## config.mk

```make
export PLATFORM = asap7
export DESIGN_NAME = booth_mul_sched
export DESIGN_NICKNAME = d
export VERILOG_FILES = /design/src/rtl/booth_pkg.sv /design/src/rtl/rr_pick.sv /design/src/rtl/booth_mul_sched.sv
export SDC_FILE = /design/constraint.sdc
export NUM_CORES = 1
export LEC_CHECK = 0
export ABC_CLOCK_PERIOD_IN_PS = 320
export BUFFER_PORTS_ARGS = -buffer_cell BUFx2_ASAP7_75t_R
export CAP_MARGIN = 10
export CORE_ASPECT_RATIO = 1.25
export CORE_MARGIN = 1
export CORE_UTILIZATION = 53
export CORNER = BC
export CTS_CLUSTER_DIAMETER = 30
export DETAILED_ROUTE_END_ITERATION = 12
export GPL_ROUTABILITY_DRIVEN = 1
export GPL_TIMING_DRIVEN = 0
export PLACE_DENSITY = 0.88
export SLEW_MARGIN = 5
export SYNTH_ARGS = -nofsm -noshare
export SYNTH_HDL_FRONTEND = slang
export SYNTH_HIERARCHICAL = 1
export SYNTH_MINIMUM_KEEP_SIZE = 0
export SYNTH_SLANG_ARGS = --single-unit
export TNS_END_PERCENT = 10
```

## constraint.sdc

```tcl
# times in ps, capacitances in fF
create_clock -name clk -period 320 [get_ports clk]
set_input_delay 80 -clock clk [delete_from_list [all_inputs] [get_ports clk]]
set_output_delay 80 -clock clk [all_outputs]
set_load 0.5 [all_outputs]
```

## src/rtl/booth_pkg.sv

```systemverilog
// Shared types and defaults for the round-robin Booth multiplier scheduler.
package booth_pkg;

  typedef enum logic [1:0] {
    IDLE,
    LOAD,
    WAIT,
    RESP
  } state_t;

  localparam int unsigned DEF_N_REQ   = 4;
  localparam int unsigned DEF_W       = 8;
  localparam int unsigned DEF_TIMEOUT = 64;

  function automatic int unsigned prod_w(input int unsigned w);
    return 2 * w;
  endfunction

endpackage

```

## src/rtl/rr_pick.sv

```systemverilog
// Combinational rotate-priority select: first asserted req at ptr, ptr+1, ... mod N_REQ.
module rr_pick
  import booth_pkg::*;
#(
  parameter int unsigned N_REQ = DEF_N_REQ,
  parameter int unsigned ID_W  = $clog2(DEF_N_REQ)
) (
  input  logic [N_REQ-1:0] req,
  input  logic [ID_W-1:0]  ptr,
  output logic             any,
  output logic [ID_W-1:0]  id
);

  localparam int unsigned SW = ID_W + 1;

  logic [N_REQ-1:0] rot;
  logic [SW-1:0]    sum;

  // Rotating the doubled vector puts req[ptr] at bit 0, so a plain low-first scan is round-robin.
  always_comb begin
    rot = N_REQ'({req, req} >> ptr);
    any = 1'b0;
    id  = '0;
    sum = '0;
    for (int unsigned i = 0; i < N_REQ; i++) begin
      if (!any && rot[i]) begin
        any = 1'b1;
        sum = {1'b0, ptr} + SW'(i);
        if (sum >= SW'(N_REQ)) begin
          sum = sum - SW'(N_REQ);
        end
        id = sum[ID_W-1:0];
      end
    end
  end

endmodule

```

## src/rtl/booth_mul_sched.sv

```systemverilog
// Round-robin scheduler sharing one sequential Booth multiplier among N_REQ requesters.
// Optional WAIT watchdog enabled by defining BOOTH_SCHED_TIMEOUT_EN.
module booth_mul_sched
  import booth_pkg::*;
#(
  parameter int unsigned N_REQ   = DEF_N_REQ,
  parameter int unsigned W       = DEF_W,
  parameter int unsigned TIMEOUT = DEF_TIMEOUT
) (
  input  logic                     clk,
  input  logic                     rst,
  input  logic [N_REQ-1:0]         req,
  input  logic [N_REQ*W-1:0]       op_a,
  input  logic [N_REQ*W-1:0]       op_b,
  output logic [N_REQ-1:0]         ack,
  output logic                     rsp_valid,
  output logic [$clog2(N_REQ)-1:0] rsp_id,
  output logic [prod_w(W)-1:0]     rsp_prod,
  output logic                     rsp_err,
  output logic                     mul_start,
  output logic [W-1:0]             mul_a,
  output logic [W-1:0]             mul_b,
  input  logic                     mul_done,
  input  logic [prod_w(W)-1:0]     mul_prod
);

  localparam int unsigned ID_W = $clog2(N_REQ);
  localparam int unsigned PW   = prod_w(W);

  if (N_REQ < 2 || TIMEOUT < 1) begin : g_cfg_check
    $error("booth_mul_sched: N_REQ must be >= 2 and TIMEOUT >= 1");
  end

  state_t            state_q, state_d;
  logic [ID_W-1:0]   ptr_q, ptr_d;
  logic [ID_W-1:0]   win_q, win_d;
  logic              arm_q, arm_d;
  logic [N_REQ-1:0]  ack_q, ack_d;
  logic              mul_start_q, mul_start_d;
  logic [W-1:0]      mul_a_q, mul_a_d;
  logic [W-1:0]      mul_b_q, mul_b_d;
  logic              rsp_valid_q, rsp_valid_d;
  logic [ID_W-1:0]   rsp_id_q, rsp_id_d;
  logic [PW-1:0]     rsp_prod_q, rsp_prod_d;
  logic              rsp_err_q, rsp_err_d;
  logic              timed_out;

  logic              pick_any;
  logic [ID_W-1:0]   pick_id;

  rr_pick #(
    .N_REQ (N_REQ),
    .ID_W  (ID_W)
  ) u_rr_pick (
    .req (req),
    .ptr (ptr_q),
    .any (pick_any),
    .id  (pick_id)
  );

`ifdef BOOTH_SCHED_TIMEOUT_EN
  localparam int unsigned CNT_W = $clog2(TIMEOUT + 1);

  logic [CNT_W-1:0] cnt_q, cnt_d;

  // Held at zero outside WAIT, so it starts from zero on every WAIT entry.
  always_comb begin
    cnt_d     = '0;
    timed_out = 1'b0;
    if (state_q == WAIT) begin
      cnt_d     = cnt_q + 1'b1;
      timed_out = (cnt_q == CNT_W'(TIMEOUT - 1));
    end
  end

  always_ff @(posedge clk) begin
    if (rst) begin
      cnt_q <= '0;
    end else begin
      cnt_q <= cnt_d;
    end
  end
`else
  assign timed_out = 1'b0;
`endif

  always_comb begin
    state_d     = state_q;
    ptr_d       = ptr_q;
    win_d       = win_q;
    arm_d       = arm_q;
    ack_d       = '0;
    mul_start_d = 1'b0;
    mul_a_d     = mul_a_q;
    mul_b_d     = mul_b_q;
    rsp_valid_d = 1'b0;
    rsp_id_d    = rsp_id_q;
    rsp_prod_d  = rsp_prod_q;
    rsp_err_d   = rsp_err_q;

    case (state_q)
      IDLE: begin
        if (pick_any) begin
          state_d     = LOAD;
          win_d       = pick_id;
          mul_a_d     = op_a[pick_id*W +: W];
          mul_b_d     = op_b[pick_id*W +: W];
          ack_d       = N_REQ'(1) << pick_id;
          mul_start_d = 1'b1;
          arm_d       = 1'b0;
        end
      end
      LOAD: begin
        state_d = WAIT;
      end
      WAIT: begin
        // A done level still high from the previous operation is ignored until seen low once.
        if (!mul_done) begin
          arm_d = 1'b1;
        end
        if (arm_q && mul_done) begin
          state_d     = RESP;
          rsp_valid_d = 1'b1;
          rsp_id_d    = win_q;
          rsp_prod_d  = mul_prod;
          rsp_err_d   = 1'b0;
        end else if (timed_out) begin
          state_d     = RESP;
          rsp_valid_d = 1'b1;
          rsp_id_d    = win_q;
          rsp_prod_d  = '0;
          rsp_err_d   = 1'b1;
        end
      end
      RESP: begin
        state_d = IDLE;
        ptr_d   = (win_q == ID_W'(N_REQ - 1)) ? '0 : win_q + 1'b1;
      end
      default: begin
        state_d = IDLE;
      end
    endcase
  end

  always_ff @(posedge clk) begin
    if (rst) begin
      state_q     <= IDLE;
      ptr_q       <= '0;
      win_q       <= '0;
      arm_q       <= 1'b0;
      ack_q       <= '0;
      mul_start_q <= 1'b0;
      mul_a_q     <= '0;
      mul_b_q     <= '0;
      rsp_valid_q <= 1'b0;
      rsp_id_q    <= '0;
      rsp_prod_q  <= '0;
      rsp_err_q   <= 1'b0;
    end else begin
      state_q     <= state_d;
      ptr_q       <= ptr_d;
      win_q       <= win_d;
      arm_q       <= arm_d;
      ack_q       <= ack_d;
      mul_start_q <= mul_start_d;
      mul_a_q     <= mul_a_d;
      mul_b_q     <= mul_b_d;
      rsp_valid_q <= rsp_valid_d;
      rsp_id_q    <= rsp_id_d;
      rsp_prod_q  <= rsp_prod_d;
      rsp_err_q   <= rsp_err_d;
    end
  end

  assign ack       = ack_q;
  assign mul_start = mul_start_q;
  assign mul_a     = mul_a_q;
  assign mul_b     = mul_b_q;
  assign rsp_valid = rsp_valid_q;
  assign rsp_id    = rsp_id_q;
  assign rsp_prod  = rsp_prod_q;
  assign rsp_err   = rsp_err_q;

endmodule

```

## asap7_excerpts/config.mk

```make
# Some lines of asap7/config.mk
# A value set with ?= is a default, which the design's own settings replace.
export DONT_USE_CELLS          = *x1p*_ASAP7* *xp*_ASAP7*
export DONT_USE_CELLS          += SDF* ICG*
export PLACE_DENSITY ?= 0.60
export MIN_ROUTING_LAYER       ?= M2
export MIN_CLK_ROUTING_LAYER   ?= M4
export MAX_ROUTING_LAYER       ?= M7
```

## asap7_excerpts/tech.lef

```lef
# Some lines of asap7/lef/asap7_tech_1x_201209.lef
LAYER M1
  TYPE ROUTING ;
  DIRECTION VERTICAL ;
  PITCH 0.036 ;
  WIDTH 0.018 ;
END M1
LAYER M2
  TYPE ROUTING ;
  DIRECTION HORIZONTAL ;
  WIDTH 0.018 ;
  PITCH 0.045 0.036 ;
END M2
LAYER M3
  TYPE ROUTING ;
  DIRECTION VERTICAL ;
  PITCH 0.036 ;
  WIDTH 0.018 ;
END M3
LAYER M4
  TYPE ROUTING ;
  DIRECTION HORIZONTAL ;
  PITCH 0.048 ;
  WIDTH 0.024 ;
END M4
LAYER M5
  TYPE ROUTING ;
  DIRECTION VERTICAL ;
  PITCH 0.048 ;
  WIDTH 0.024 ;
END M5
LAYER M6
  TYPE ROUTING ;
  DIRECTION HORIZONTAL ;
  PITCH 0.064 ;
  WIDTH 0.032 ;
END M6
LAYER M7
  TYPE ROUTING ;
  DIRECTION VERTICAL ;
  PITCH 0.064 ;
  WIDTH 0.032 ;
  TYPE ROUTING ;
  DIRECTION VERTICAL ;
END M7
# Some lines of asap7/lef/asap7sc7p5t_28_R_1x_220121a.lef
SITE asap7sc7p5t
  CLASS CORE ;
  SIZE 0.054 BY 0.270 ;
END asap7sc7p5t
```

## asap7_excerpts/setRC.tcl

```tcl
# Some lines of asap7/setRC.tcl
# Resistance in kohm and capacitance in fF, per um of wire. Final timing uses extracted values instead.
set_layer_rc -layer M2 -resistance 4.62311E-02 -capacitance 1.84542E-01
set_layer_rc -layer M3 -resistance 3.63251E-02 -capacitance 1.53955E-01
set_layer_rc -layer M4 -resistance 2.03083E-02 -capacitance 1.89434E-01
set_layer_rc -layer M5 -resistance 1.93005E-02 -capacitance 1.71593E-01
set_layer_rc -layer M6 -resistance 1.18619E-02 -capacitance 1.76146E-01
set_layer_rc -layer M7 -resistance 1.25311E-02 -capacitance 1.47030E-01
set_wire_rc -signal -resistance 3.23151E-02 -capacitance 1.73323E-01
set_wire_rc -clock -resistance 5.13971E-02 -capacitance 1.44549E-01
```

## asap7_excerpts/cells.lib

```liberty
/* Excerpt of the cell library that the flow read, with its values unchanged. It holds, for a
   selection of cell families, the type with the most instances after synthesis (run 1). It also
   covers part of the worst setup path after layout (run 1). Some of that path's arcs have their
   delay table, with only the index points near the path's slews and loads. Where several tables fit
   an arc's edges, the slowest sets its delay; tables that set no delay on this path are left out.
   The other tables are samples, cut to their first index points. Units and nominal conditions, the
   same in each file, are given once. Everything else is left out. */
/* asap7/lib/NLDM/asap7sc7p5t_AO_RVT_FF_nldm_211120.lib.gz */
library (asap7sc7p5t_AO_RVT_FF_nldm_211120) {
  delay_model : table_lookup;
  capacitive_load_unit (1,ff);
  leakage_power_unit : "1pW";
  time_unit : "1ps";
  voltage_unit : "1V";
  input_threshold_pct_fall : 50;
  input_threshold_pct_rise : 50;
  nom_temperature : 0;
  nom_voltage : 0.77;
  output_threshold_pct_fall : 50;
  output_threshold_pct_rise : 50;
  slew_lower_threshold_pct_fall : 10;
  slew_lower_threshold_pct_rise : 10;
  slew_upper_threshold_pct_fall : 90;
  slew_upper_threshold_pct_rise : 90;
  operating_conditions (PVT_0P77V_0C) {
    process : 1;
    temperature : 0;
    voltage : 0.77;
  }
  lu_table_template (delay_template_7x7_x1) {
    variable_1 : input_net_transition;
    variable_2 : total_output_net_capacitance;
  }
  cell (AOI21x1_ASAP7_75t_R) {
    area : 0.11664;
    pin (Y) {
      direction : output;
      function : "(!A1 * !B) + (!A2 * !B)";
      timing () {
        related_pin : "B";
        timing_sense : negative_unate;
        timing_type : combinational;
        when : "(A1 * !A2)";
        cell_rise (delay_template_7x7_x1) {
          index_1 ("5, 10, 20");
          index_2 ("1.44, 2.88, 5.76");
          values ( \
            "9.47029, 13.229, 20.5693", \
            "10.9626, 14.6989, 22.0752", \
            "13.8547, 17.8818, 25.2913" \
          );
        }
      }
    }
    pin (A1) {
      direction : input;
      capacitance : 1.23979;
    }
    pin (A2) {
      direction : input;
      capacitance : 1.08977;
    }
    pin (B) {
      direction : input;
      capacitance : 1.24162;
    }
  }
}
/* asap7/lib/NLDM/asap7sc7p5t_INVBUF_RVT_FF_nldm_220122.lib.gz */
library (asap7sc7p5t_INVBUF_RVT_FF_nldm_211120) {
  lu_table_template (delay_template_7x7_x1) {
    variable_1 : input_net_transition;
    variable_2 : total_output_net_capacitance;
  }
  cell (BUFx3_ASAP7_75t_R) {
    area : 0.08748;
    pin (Y) {
      direction : output;
      function : "A";
      timing () {
        related_pin : "A";
        timing_sense : positive_unate;
        timing_type : combinational;
        cell_rise (delay_template_7x7_x1) {
          index_1 ("10, 20, 40");
          index_2 ("5.76, 11.52, 23.04");
          values ( \
            "17.6644, 22.9715, 33.2555", \
            "20.3944, 25.6585, 35.9459", \
            "24.0605, 29.4169, 39.6587" \
          );
        }
      }
    }
    pin (A) {
      direction : input;
      capacitance : 0.693513;
    }
  }
  cell (INVx1_ASAP7_75t_R) {
    area : 0.04374;
    leakage_power () {
      value : 32.6162;
    }
    pin (Y) {
      direction : output;
      function : "!A";
      timing () {
        related_pin : "A";
        timing_sense : negative_unate;
        timing_type : combinational;
        cell_rise (delay_template_7x7_x1) {
          index_1 ("5, 10, 20");
          index_2 ("0.72, 1.44, 2.88");
          values ( \
            "5.14806, 7.10554, 10.9386", \
            "6.61307, 8.77241, 12.5882", \
            "8.68634, 11.5546, 16.0743" \
          );
        }
      }
    }
    pin (A) {
      direction : input;
      capacitance : 0.683716;
    }
  }
}
/* asap7/lib/NLDM/asap7sc7p5t_OA_RVT_FF_nldm_211120.lib.gz */
library (asap7sc7p5t_OA_RVT_FF_nldm_211120) {
  lu_table_template (delay_template_7x7_x1) {
    variable_1 : input_net_transition;
    variable_2 : total_output_net_capacitance;
  }
  power_lut_template (power_template_7x7_x1) {
    variable_1 : input_transition_time;
    variable_2 : total_output_net_capacitance;
  }
  cell (OA211x2_ASAP7_75t_R) {
    area : 0.11664;
    leakage_power () {
      value : 109.87;
    }
    pin (Y) {
      direction : output;
      function : "(A1 * B * C) + (A2 * B * C)";
      timing () {
        related_pin : "B";
        timing_sense : positive_unate;
        timing_type : combinational;
        when : "(A1 * A2 * C)";
        cell_fall (delay_template_7x7_x1) {
          index_1 ("5, 10, 20");
          index_2 ("1.44, 2.88");
          values ( \
            "25.5709, 28.4498", \
            "27.1545, 30.0301", \
            "30.2822, 33.1619" \
          );
        }
      }
      internal_power () {
        related_pin : "C";
        when : "(!A1 * A2 * B)";
        rise_power (power_template_7x7_x1) {
          index_1 ("5, 10, 20");
          index_2 ("1.44, 2.88, 5.76");
          values ( \
            "0.241871, 0.248194, 0.257926", \
            "0.239628, 0.245737, 0.255553", \
            "0.236844, 0.242005, 0.245015" \
          );
        }
      }
    }
    pin (A1) {
      direction : input;
      capacitance : 0.541166;
    }
    pin (A2) {
      direction : input;
      capacitance : 0.570419;
    }
    pin (B) {
      direction : input;
      capacitance : 0.437017;
    }
    pin (C) {
      direction : input;
      capacitance : 0.447261;
    }
  }
}
/* asap7/lib/NLDM/asap7sc7p5t_SIMPLE_RVT_FF_nldm_211120.lib.gz */
library (asap7sc7p5t_SIMPLE_RVT_FF_nldm_250407) {
  lu_table_template (delay_template_7x7) {
    variable_1 : input_net_transition;
    variable_2 : total_output_net_capacitance;
  }
  cell (NAND2x1_ASAP7_75t_R) {
    area : 0.08748;
    pin (Y) {
      direction : output;
      function : "(!A) + (!B)";
      timing () {
        related_pin : "A";
        timing_sense : negative_unate;
        timing_type : combinational;
        cell_fall (delay_template_7x7) {
          index_1 ("20, 40");
          index_2 ("0.72, 1.44, 2.88");
          values ( \
            "7.63134, 9.55224, 12.9468", \
            "8.94421, 11.3913, 15.4823" \
          );
        }
      }
    }
    pin (A) {
      direction : input;
      capacitance : 1.07898;
    }
    pin (B) {
      direction : input;
      capacitance : 1.08055;
    }
  }
  cell (OR3x1_ASAP7_75t_R) {
    area : 0.08748;
    pin (Y) {
      direction : output;
      function : "(A) + (B) + (C)";
      timing () {
        related_pin : "C";
        timing_sense : positive_unate;
        timing_type : combinational;
        cell_fall (delay_template_7x7) {
          index_1 ("5, 10");
          index_2 ("0.72, 1.44");
          values ( \
            "19.7481, 22.3152", \
            "20.6325, 23.1986" \
          );
        }
      }
    }
    pin (A) {
      direction : input;
      capacitance : 0.653695;
    }
    pin (B) {
      direction : input;
      capacitance : 0.613187;
    }
    pin (C) {
      direction : input;
      capacitance : 0.646268;
    }
  }
}
/* asap7/lib/NLDM/asap7sc7p5t_SEQ_RVT_FF_nldm_220123.lib */
library (asap7sc7p5t_SEQ_RVT_FF_nldm_220123) {
  lu_table_template (delay_template_7x7) {
    variable_1 : input_net_transition;
    variable_2 : total_output_net_capacitance;
  }
  power_lut_template (passive_power_template_7x1) {
    variable_1 : input_transition_time;
  }
  cell (DFFHQNx1_ASAP7_75t_R) {
    area : 0.2916;
    leakage_power () {
      value : 150.698;
    }
    pin (QN) {
      direction : output;
      function : "IQN";
      timing () {
        related_pin : "CLK";
        timing_sense : non_unate;
        timing_type : rising_edge;
        cell_rise (delay_template_7x7) {
          index_1 ("20, 40");
          index_2 ("1.44, 2.88, 5.76");
          values ( \
            "41.225, 46.6707, 55.7888", \
            "44.9369, 50.3807, 59.4977" \
          );
        }
      }
    }
    pin (CLK) {
      direction : input;
      capacitance : 0.52201;
      internal_power () {
        when : "(!D * !QN)";
        fall_power (passive_power_template_7x1) {
          index_1 ("5, 10");
          values ( \
            "0.729938, 0.724046" \
          );
        }
      }
    }
    pin (D) {
      direction : input;
      capacitance : 0.62135;
    }
    ff (IQN,IQNN) {
      clocked_on : "CLK";
      next_state : "!D";
    }
  }
}
```

Yosys cells after proc, flatten, opt, wreduce, memory -nomap -nowiden
Cells that the tools add are included.
- equality and inequality tests: 7
- multiplexer cells: 24
- shift-type cells: 4
- add/sub/neg operators: 8
- reductions and logical operators: 16
- bitwise logic cells: 3
- magnitude comparators: 4
- operator list (operator ; count):
    32-bit by 6-bit indexed part select with 8-bit output ; 2
    2-bit 2-to-1 mux ; 12
    16-bit 2-to-1 mux ; 1
    3-bit greater-or-equal comparator, second input constant ; 3
    1-bit 2-to-1 mux ; 9
    2-bit case mux with 4 select lines ; 1
    8-bit by 2-bit >> shifter with 4-bit output ; 1
    2-bit by 1-bit subtractor with 2-bit output, second input constant ; 4
    2-bit by 2-bit adder with 3-bit output, second input constant ; 2
    2-bit equality test, second input constant ; 3
    2-bit != test, second input constant ; 3
    2-bit AND reduction ; 3
    1-bit logical AND ; 4
    2-bit OR reduction ; 2
    1-bit by 2-bit << shifter with 4-bit output, first input constant ; 1
    2-bit by 1-bit adder with 3-bit output, second input constant ; 1
    2-bit by 3-bit greater-or-equal comparator with 1-bit output, second input constant ; 1
    1-bit zero test ; 3
    1-bit NOT ; 3
    3-bit AND reduction ; 1
    3-bit OR reduction ; 1
    2-bit by 1-bit adder with 2-bit output, second input constant ; 1
    2-bit by 1-bit equality test with 1-bit output, second input constant ; 1
    2-bit zero test ; 1
    other kinds (2) ; 2
- output and inout bits: 41
- logic and storage cells: 78
- input port bits: 87
- register bits: 48

Depth between registers and ports, before layout
Gate-level depths: netlist (run 1).
- depth after elaboration: 13
- mapped depth: 11
- mapped depth without buffers: 9

Hierarchy
The synthesis (run 1) kept the hierarchy.
- modules (own cells, without submodules) (module ; times used ; area each (um^2) ; cells each ; seq. area each (um^2)):
    booth_mul_sched ; 1 ; 34.977 ; 305 ; 13.705
    rr_pick ; 1 ; 1.400 ; 15 ; 0.000

Worst setup path before layout (run 1)
OpenSTA, ideal clock, no wires.
- kind: input-to-reg
- from: input req[1]
- to: register mul_a_q[7] (netlist: mul_a[7])
- path buffers: 2
- setup time: 15.4 ps
- cell stages on the path: 9
- setup slack: 76.7 ps
- data required time: 304.6 ps
- data arrival time: 227.9 ps
- cells stage by stage: OR3x1 OA211x2 AOI21x1 BUFx6f BUFx3 NAND2x1 OA211x2 INVx1 AO32x1
- longest elaborated chain between the ends: 12
- elaborated cells between the ends (all ways): 17
- those cells by class: 2 x shift; 8 x mux; 7 x reduce/logical
- ends and longest elaborated chain (item ; RTL line ; source):
    start: declaration ; booth_mul_sched.sv:12 ; input logic [N_REQ-1:0] req,
    8-bit by 2-bit >> shifter with 4-bit output * ; rr_pick.sv:21 ; rot = N_REQ'({req, req} >> ptr);
    1-bit 2-to-1 mux ; rr_pick.sv:26 ; if (!any && rot[i]) begin
    1-bit zero test ; rr_pick.sv:26 ;
    1-bit logical AND ; rr_pick.sv:26 ;
    1-bit 2-to-1 mux ; rr_pick.sv:26 ;
    1-bit zero test ; rr_pick.sv:26 ;
    1-bit logical AND ; rr_pick.sv:26 ;
    1-bit 2-to-1 mux ; rr_pick.sv:26 ;
    1-bit zero test ; rr_pick.sv:26 ;
    1-bit logical AND ; rr_pick.sv:26 ;
    2-bit 2-to-1 mux * ; rr_pick.sv:26 ;
    via pick_id[1] ; booth_mul_sched.sv:49 ; logic [ID_W-1:0] pick_id;
    32-bit by 6-bit indexed part select with 8-bit output * ; booth_mul_sched.sv:106 ; mul_a_d = op_a[pick_id*W +: W];
    end signal: assignment ; booth_mul_sched.sv:166 ; mul_a_q <= mul_a_d;
    end: declaration ; booth_mul_sched.sv:40 ; logic [W-1:0] mul_a_q, mul_a_d;
Mark *: on every way through the listed nets, which the timed path passes. The rest lies on a longest branch.
A chain may end at the register's enable or synchronous reset.

Final worst setup path (run 1)
- from: register ptr_q[1]
- to: register mul_a_q[5] (netlist: mul_a[5])
- longest elaborated chain between the ends: 12
- elaborated cells between the ends (all ways): 32
- those cells by class: 7 x add/sub; 4 x order compare; 2 x shift; 12 x mux; 7 x reduce/logical
- ends and longest elaborated chain (item ; RTL line ; source):
    start: declaration ; booth_mul_sched.sv:35 ; logic [ID_W-1:0] ptr_q, ptr_d;
    start signal: assignment ; booth_mul_sched.sv:161 ; ptr_q <= ptr_d;
    parallel branches: the longest is 10 deep, another holds 2-bit by 1-bit adder with 3-bit output ; - ;
    2-bit 2-to-1 mux * ; rr_pick.sv:26 ;
    via pick_id[1] ; booth_mul_sched.sv:49 ;
    32-bit by 6-bit indexed part select with 8-bit output * ; booth_mul_sched.sv:106 ;
Mark *: on every way through the listed nets, which the timed path passes.

The excerpt's cells in the synthesized netlist (run 1)
- cells by type (cell ; count ; area of all instances (um^2)):
    INVx1 ; 82 ; 3.587
    DFFHQNx1 ; 47 ; 13.705
    OA211x2 ; 37 ; 4.316
    NAND2x1 ; 36 ; 3.149
    BUFx3 ; 5 ; 0.437
    AOI21x1 ; 2 ; 0.233
    OR3x1 ; 1 ; 0.087
    types not in the excerpt (17) ; 110 ; 10.862
    total ; 320 ; 36.377

Cell delays on the worst setup path of the routed design (run 1)
Extracted parasitics: loads include the wires, and delays are computed at the effective capacitance, not at the whole load.
- kind: reg-to-reg
- launch clock arrival: 41.0 ps
- arc by arc (cell ; timing arc ; edges ; input wire delay (ps) ; input transition (ps) ; fanout ; load (fF) ; cell delay (ps) ; arrival at the output (ps)):
    DFFHQNx1 ; CLK to QN ; rise to rise ; 0.0 ; 31.4 ; 2 ; 2.13 ; 45.9 ; 86.9
    INVx1 ; A to Y ; rise to fall ; 0.1 ; 21.7 ; 1 ; 1.38 ; 10.1 ; 97.1
    BUFx6f ; A to Y ; fall to fall ; 0.1 ; 12.3 ; 6 ; 6.09 ; 15.6 ; 112.8
    OR3x1 ; C to Y ; fall to fall ; 0.5 ; 9.1 ; 1 ; 0.55 ; 19.8 ; 133.2
    OA211x2 ; C to Y ; fall to fall ; 0.0 ; 7.5 ; 1 ; 1.44 ; 27.9 ; 161.1
    AOI21x1 ; B to Y ; fall to rise ; 0.2 ; 11.1 ; 1 ; 1.53 ; 11.5 ; 172.8
    BUFx6f ; A to Y ; rise to rise ; 0.1 ; 15.1 ; 7 ; 9.28 ; 17.1 ; 190.0
    BUFx3 ; A to Y ; rise to rise ; 0.8 ; 13.8 ; 10 ; 12.72 ; 23.5 ; 214.3
    NAND2x1 ; A to Y ; rise to fall ; 2.8 ; 31.8 ; 1 ; 0.69 ; 8.3 ; 225.5
    OA211x2 ; B to Y ; fall to fall ; 0.1 ; 9.0 ; 1 ; 0.89 ; 25.7 ; 251.2
    INVx1 ; A to Y ; fall to rise ; 0.1 ; 9.7 ; 1 ; 0.75 ; 6.6 ; 257.9
    AO32x1 ; A2 to Y ; rise to rise ; 0.1 ; 7.5 ; 1 ; 0.68 ; 17.2 ; 275.2
- data arrival time: 275.2 ps
- data required time: 353.1 ps
- setup slack: 77.9 ps

==> impl_metrics.json, run 1 <==
{
  "status": "finished clean",
  "crit_path_top_delay_cell": "DFFHQNx1",
  "leakage_nw": 31.6,
  "core-area_um2": 67.4,
  "vias": 3003,
  "worstSetupPathType": "flip-flop to flip-flop",
  "p_sw_share_pct": 27.6,
  "ys_warn_count": 33,
  "root_buffer": "BUFx2",
  "antennaDiodeCount": 0,
  "syn_area_per_cell_um2": 0.114,
  "num_io_pins": 128,
  "row_count": 34,
  "required_ps": 353,
  "synth_cells": 320,
  "crit_chain": "INVx1, BUFx6f, OR3x1, OA211x2, AOI21x1, BUFx6f, BUFx3, NAND2x1, OA211x2, INVx1, AO32x1",
  "cp.arrival_ps": 275,
  "yosysTopAreaCell": "DFFHQNx1",
  "combPwrFrac_pct": 31.8,
  "grt-ovfl-total": 0,
  "initial_core_util_pct": 54.0,
  "wire_per_inst_um": 1.49,
  "gr-usage-m2_pct": 14.7,
  "vdd_ir_drop_max_uv": 4170,
  "postCtsSetupRepairBufs": 0,
  "seqPwrFrac_pct": 43.9,
  "power_mw": 0.617,
  "synth_top_area_share_pct": 37.7,
  "initialDrtViolationCount": 43,
  "dieArea_um2": 106,
  "synth_nets": 407,
  "clk_pin_slew_ps": 32,
  "setup_ws_ps": 77.9,
  "grt_pass1_wl_mm": 1.25,
  "cts_tree": "done",
  "clk_path_buf_depth": 2,
  "place_ws_ps": 51.4,
  "fin_skew_ps": 3.28,
  "drt-m2-wl_um": 241,
  "ys_ff_latch": 47,
  "slew_headroom_pct": 86.9,
  "critPathMaxStageDelay_ps": 46,
  "dieWidth_um": 9.41,
  "yosysSeqAreaShare_pct": 37.7,
  "grt_pass1_vias": 3113,
  "cp_max_fo": 10,
  "setup-tns-final_ps": 0,
  "route.m3.wl_um": 351,
  "place_congestion": 0.549,
  "crit_path_end_kind": "flip-flop",
  "port_buffers": 126,
  "internal_power_mw": 0.446,
  "clk_latency_ps": 41,
  "ctsResizeCount": 0,
  "clock_sinks": 47,
  "routed_via_density": 5.75,
  "clkPwrFrac_pct": 24.3,
  "die-height_um": 11.3,
  "maxCapViolations": 0,
  "rsz0062_at_grt": "no",
  "synth_area_leaders": "DFFHQNx1, OA211x2, INVx1",
  "power_density_nw_per_um2": 12700,
  "drive_above_1_share_pct": 51.8,
  "syn-cell-area_um2": 36.4,
  "areaGrowthSynthToFinish_pct": 33.5,
  "slew_violations": 0,
  "grt_max_degree": 16,
  "busiest_layer": "M3",
  "hold_class": "flip-flop to flip-flop",
  "firstDrtPassIters": 2,
  "cts_inserted_buffers": 5,
  "cts_htree_levels": 2,
  "fin_nets": 540,
  "tightest_slew_ps": 42.0,
  "finalHoldViolations": 0,
  "wirelength_um": 776,
  "period_minus_slack_ps": 242,
  "startpoint_type": "flip-flop",
  "grt_usage_pct": 9.07,
  "ctsHoldBuffers": 0,
  "m4_length_um": 136,
  "timing.final.crit_share_pct": 75.7,
  "power_switching_mw": 0.170,
  "ys_types": 24,
  "grt.m3_usage_pct": 18.7,
  "m4_usage_pct": 7.70,
  "ant_nets": 0,
  "setup_viol": 0,
  "drc_errors": 0,
  "clock.fmax_mhz": 4130,
  "hpwl_um": 645
}
## power groups by stage
stage / Clock [mW] / Combinational, mW / Sequential (mW)
finish: 0.150 / 0.196 / 0.271
global route: 0.156 / 0.206 / 0.272
CTS: 0.151 / 0.197 / 0.271
detailed placement: 0 / 0.196 / 0.280
global placement: 0 / 0.194 / 0.280
floorplan: 0 / 0.137 / 0.279
## stage by stage
step | hold WS (ps) | cell area [um2] | utilization (%) | std cells
floorplan | 42.7 | 36.4 | - | 320
global placement | 43.0 | 47.5 | 70.5 | 514
detailed placement | 43.4 | 47.5 | 70.5 | 514
CTS | 44.7 | 48.6 | 72.0 | 522
global route | 46.0 | 48.6 | 72.0 | 522
finish | 44.5 | 48.6 | 72.0 | 522
## registers in the layout (all words and copies together) (netlist names)
register   cells
state_q        2
mul_start      1
mul_a          8
arm_q          1
ptr_q          2
ack            4
rsp_id         2
mul_b          8
rsp_prod      16
win_q          2
rsp_valid      1
## metal layers
metal  share of wire (%)  vias up
M4                    18       58
M1                     -     1280
M7                     0        -
M2                    31     1458
M6                     0        0
M5                   5.9        0
M3                    45      207
## worst paths after layout
kind,from,to,slack (ps),depth (start not counted)
min reg2reg,mul_b[2]$_SDFFE_PP0P_,mul_b[2]$_SDFFE_PP0P_,44,2
max,ptr_q[1]$_SDFFE_PP0P_,mul_a[5]$_SDFFE_PP0P_,78,11
max reg2reg,ptr_q[1]$_SDFFE_PP0P_,mul_a[5]$_SDFFE_PP0P_,78,11
min,mul_b[2]$_SDFFE_PP0P_,mul_b[2]$_SDFFE_PP0P_,44,2
## Yosys cell counts
cell type / count
INVx1: 82
DFFHQNx1: 47
OA211x2: 37
NAND2x1: 36
AND2x2: 18
AO21x1: 18
OR2x2: 18
AO32x1: 17
BUFx2: 9
AND3x1: 5
BUFx3: 5
BUFx6f: 5
NOR2x1: 4
AO22x1: 2
AOI21x1: 2
BUFx12f: 2
INVx2: 2
OA21x2: 2
OAI21x1: 2
OR4x1: 2
XOR2x2: 2
INVx3: 1
OR3x1: 1
TIELOx1: 1
## worst max-delay path, delay by kind of cell, from the launching register on
family	cells	cell delay (ps)
DFF	1	46
AOI/OAI and AO/OA	4	82
buffers and inverters	5	73
and+or+nand+nor	2	28
## layout by cell type (no fill, tap or decap), drive strengths merged, types with 4 or more instances in the layout
cell,instances
AND2,18
AND3,5
AO21,18
AO32,17
BUF,154
DFFHQN,47
INV,86
NAND2,36
NOR2,4
OA211,37
OR2,18
## area by class of cell
| type | count | area (um2) |
|---|---|---|
| fill | 362 | 18.9 |
| multi-input combinational | 166 | 16.5 |
| sequential | 47 | 13.7 |
| timing repair buffer | 126 | 9.19 |
| inverter | 85 | 3.78 |
| buffer | 21 | 2.35 |
| tap | 68 | 1.98 |
| clock buffer | 7 | 0.919 |
| clock inverter | 1 | 0.102 |
| tie | 1 | 0.0437 |
## cells by family (layout without fill, tap and decap cells)
| logic type | count (synthesis) | count (layout) | share of synthesized area, % |
|---|---|---|---|
| AND/OR/NAND/NOR | 84 | 84 | 20.3 |
| buffers and inverters | 106 | 240 | 16.8 |
| flip-flops | 47 | 47 | 37.7 |
| XOR/XNOR | 2 | 2 | 0.882 |
| AO/OA/AOI/OAI | 80 | 80 | 24.2 |
| other | 1 | 1 | 0.120 |
No activity file was read; power rests on OpenSTA's default activity.
==> run 2: changes to the inputs <==
ABC_CLOCK_PERIOD_IN_PS = 200   (was 320)
CORE_UTILIZATION = 44   (was 53)
PLACE_DENSITY = 0.78   (was 0.88)
clock period = 200 ps   (was 320 ps; I/O delays follow)
==> impl_metrics.json, run 2 (same netlist as run 1, synthesis figures left out) <==
{
  "areaGrowthSynthToFinish_pct": 38.2,
  "m4_usage_pct": 6.48,
  "final_cell_mix": "BUFx2, INVx1, DFFHQNx1",
  "clk_path_buf_depth": 2,
  "crit_path_end_kind": "flip-flop",
  "grt-ovfl-total": 0,
  "cts_tree": "done",
  "crit_path_top_delay_cell": "DFFHQNx1",
  "rr_worst_depth": 12,
  "routed_via_density": 5.69,
  "dieWidth_um": 10.1,
  "clock.fmax_mhz": 4430,
  "hpwl_um": 656,
  "dieArea_um2": 123,
  "root_buffer": "BUFx2",
  "failed_checks": "setup timing",
  "period_minus_slack_ps": 226,
  "required_ps": 233,
  "critPathMaxStageDelay_ps": 47,
  "num_io_pins": 128,
  "ant_nets": 0,
  "power_mw": 0.980,
  "grt_pass1_wl_mm": 1.34,
  "clk_latency_ps": 43,
  "fin_skew_ps": 5.22,
  "cp_max_fo": 6,
  "setup_ws_ps": -25.9,
  "firstDrtPassIters": 3,
  "busiest_layer": "M3",
  "slew_violations": 0,
  "place_ws_ps": -33.1,
  "multiInputGateArea_um2": 16.6,
  "finalHoldViolations": 0,
  "gr-usage-m2_pct": 14.8,
  "worstSetupPathType": "flip-flop to flip-flop",
  "drc_errors": 0,
  "wire_per_inst_um": 1.51,
  "fill_cells": 444,
  "vdd_ir_drop_max_uv": 5370,
  "timing.final.crit_share_pct": 113,
  "leakage_nw": 33.5,
  "rsz0062_at_grt": "yes",
  "final_common_cell": "BUFx2",
  "port_buffers": 126,
  "grt_max_degree": 16,
  "wirelength_um": 809,
  "status": "finished with violations",
  "antennaDiodeCount": 0,
  "crit_chain": "INVx2, INVx2, BUFx3, OAI21x1, OA211x2, AOI21x1, BUFx6f, BUFx12f, AND2x4, AO21x1, OR2x2, AO32x1",
  "largest_reg_flops": 16,
  "cp.arrival_ps": 259,
  "grt_pass1_vias": 3268,
  "cts_htree_levels": 2,
  "startpoint_type": "flip-flop",
  "initialDrtViolationCount": 70,
  "initial_core_util_pct": 45.0,
  "fin_nets": 547,
  "power_density_nw_per_um2": 19500,
  "setup_viol": 16,
  "cts_inserted_buffers": 5,
  "row_count": 37,
  "hold_class": "input port to flip-flop",
  "drive_above_1_share_pct": 53.1,
  "regArea_um2": 13.7,
  "slew_headroom_pct": 87.1,
  "place_congestion": 0.549,
  "core-area_um2": 80.9,
  "maxCapViolations": 0,
  "utilization_pct": 62.1,
  "grt_usage_pct": 8.33,
  "die-height_um": 12.2,
  "hold_depth": 2,
  "grt.m3_usage_pct": 16.8,
  "clock_sinks": 47,
  "crit_path_frequent_cell": "INVx2",
  "vias": 3044,
  "clk_pin_slew_ps": 32,
  "tightest_slew_ps": 41.2
}
run 2: cell types whose count changed in the layout (fill, tap and decap cells not counted), moves of 2 or more:
| cell | change |
|---|---|
| BUFx6f | +2 |
| BUFx12f | +5 |
| INVx1 | -2 |
| INVx2 | +2 |
run 2: layer usage:
metal	share of wire [%]	wire length, um	vias up
M2	33	267	1505
M3	46	372	192
M6	0	0	0
M5	4.7	38	0
M1	-	-	1294
M4	16	130	53
M7	0	0	-
run 2: worst max-delay path, delay by kind of cell, from the launching register on:
kind	cells	cell delay, ps
AOI/OAI and AO/OA	5	77
buffers and inverters	5	64
DFF	1	47
and+or+nand+nor	2	26
run 2: worst paths after layout:
| check | from | to | slack, ps |
|---|---|---|---|
| worst max register to register | ptr_q[0]$_SDFFE_PP0P_ | mul_b[3]$_SDFFE_PP0P_ | -26 |
| worst min-delay path | rst | arm_q$_SDFFE_PP0P_ | 18 |
| worst max-delay path | ptr_q[0]$_SDFFE_PP0P_ | mul_b[3]$_SDFFE_PP0P_ | -26 |
| worst min register to register | mul_a[4]$_SDFFE_PP0P_ | mul_a[4]$_SDFFE_PP0P_ | 45 |
run 2: through the flow:
step / area [um2] / hold WS, ps / instances / setup TNS (ps)
6_report: 50.3 / 17.7 / 535 / -397
5_1_grt: 50.3 / 15.6 / 535 / -521
4_1_cts: 49.7 / 16.7 / 533 / -441
3_5_place_dp: 48.1 / 43.3 / 520 / -518
3_3_place_gp: 48.1 / 43.1 / 520 / -480
2_1_floorplan: 36.8 / 42.7 / 320 / -309
run 2: report_power, final:
part	internal (mW)	total [mW]	switching, mW
clock network	0.0759	0.199	0.123
logic	0.206	0.347	0.141
registers	0.417	0.434	0.0170
run 2: area by class of cell:
cell class / count / share of cell area, %
Sequential cell: 47 / 27.3
Tie cell: 1 / 0.0870
Tap cell: 74 / 4.29
Inverter: 85 / 7.63
Timing Repair Buffer: 134 / 20.6
Clock inverter: 2 / 0.348
Clock buffer: 6 / 1.19
Multi-Input combinational cell: 166 / 33.1
Buffer: 20 / 5.57
run 2: repair_timing:
item                       4_1_cts  5_1_grt
setup buffers                    2        2
pin swaps                        2        7
gates resized for setup          9        7
hold buffers                     0        0
setup endpoints to repair       19       22
cloned                           3        1
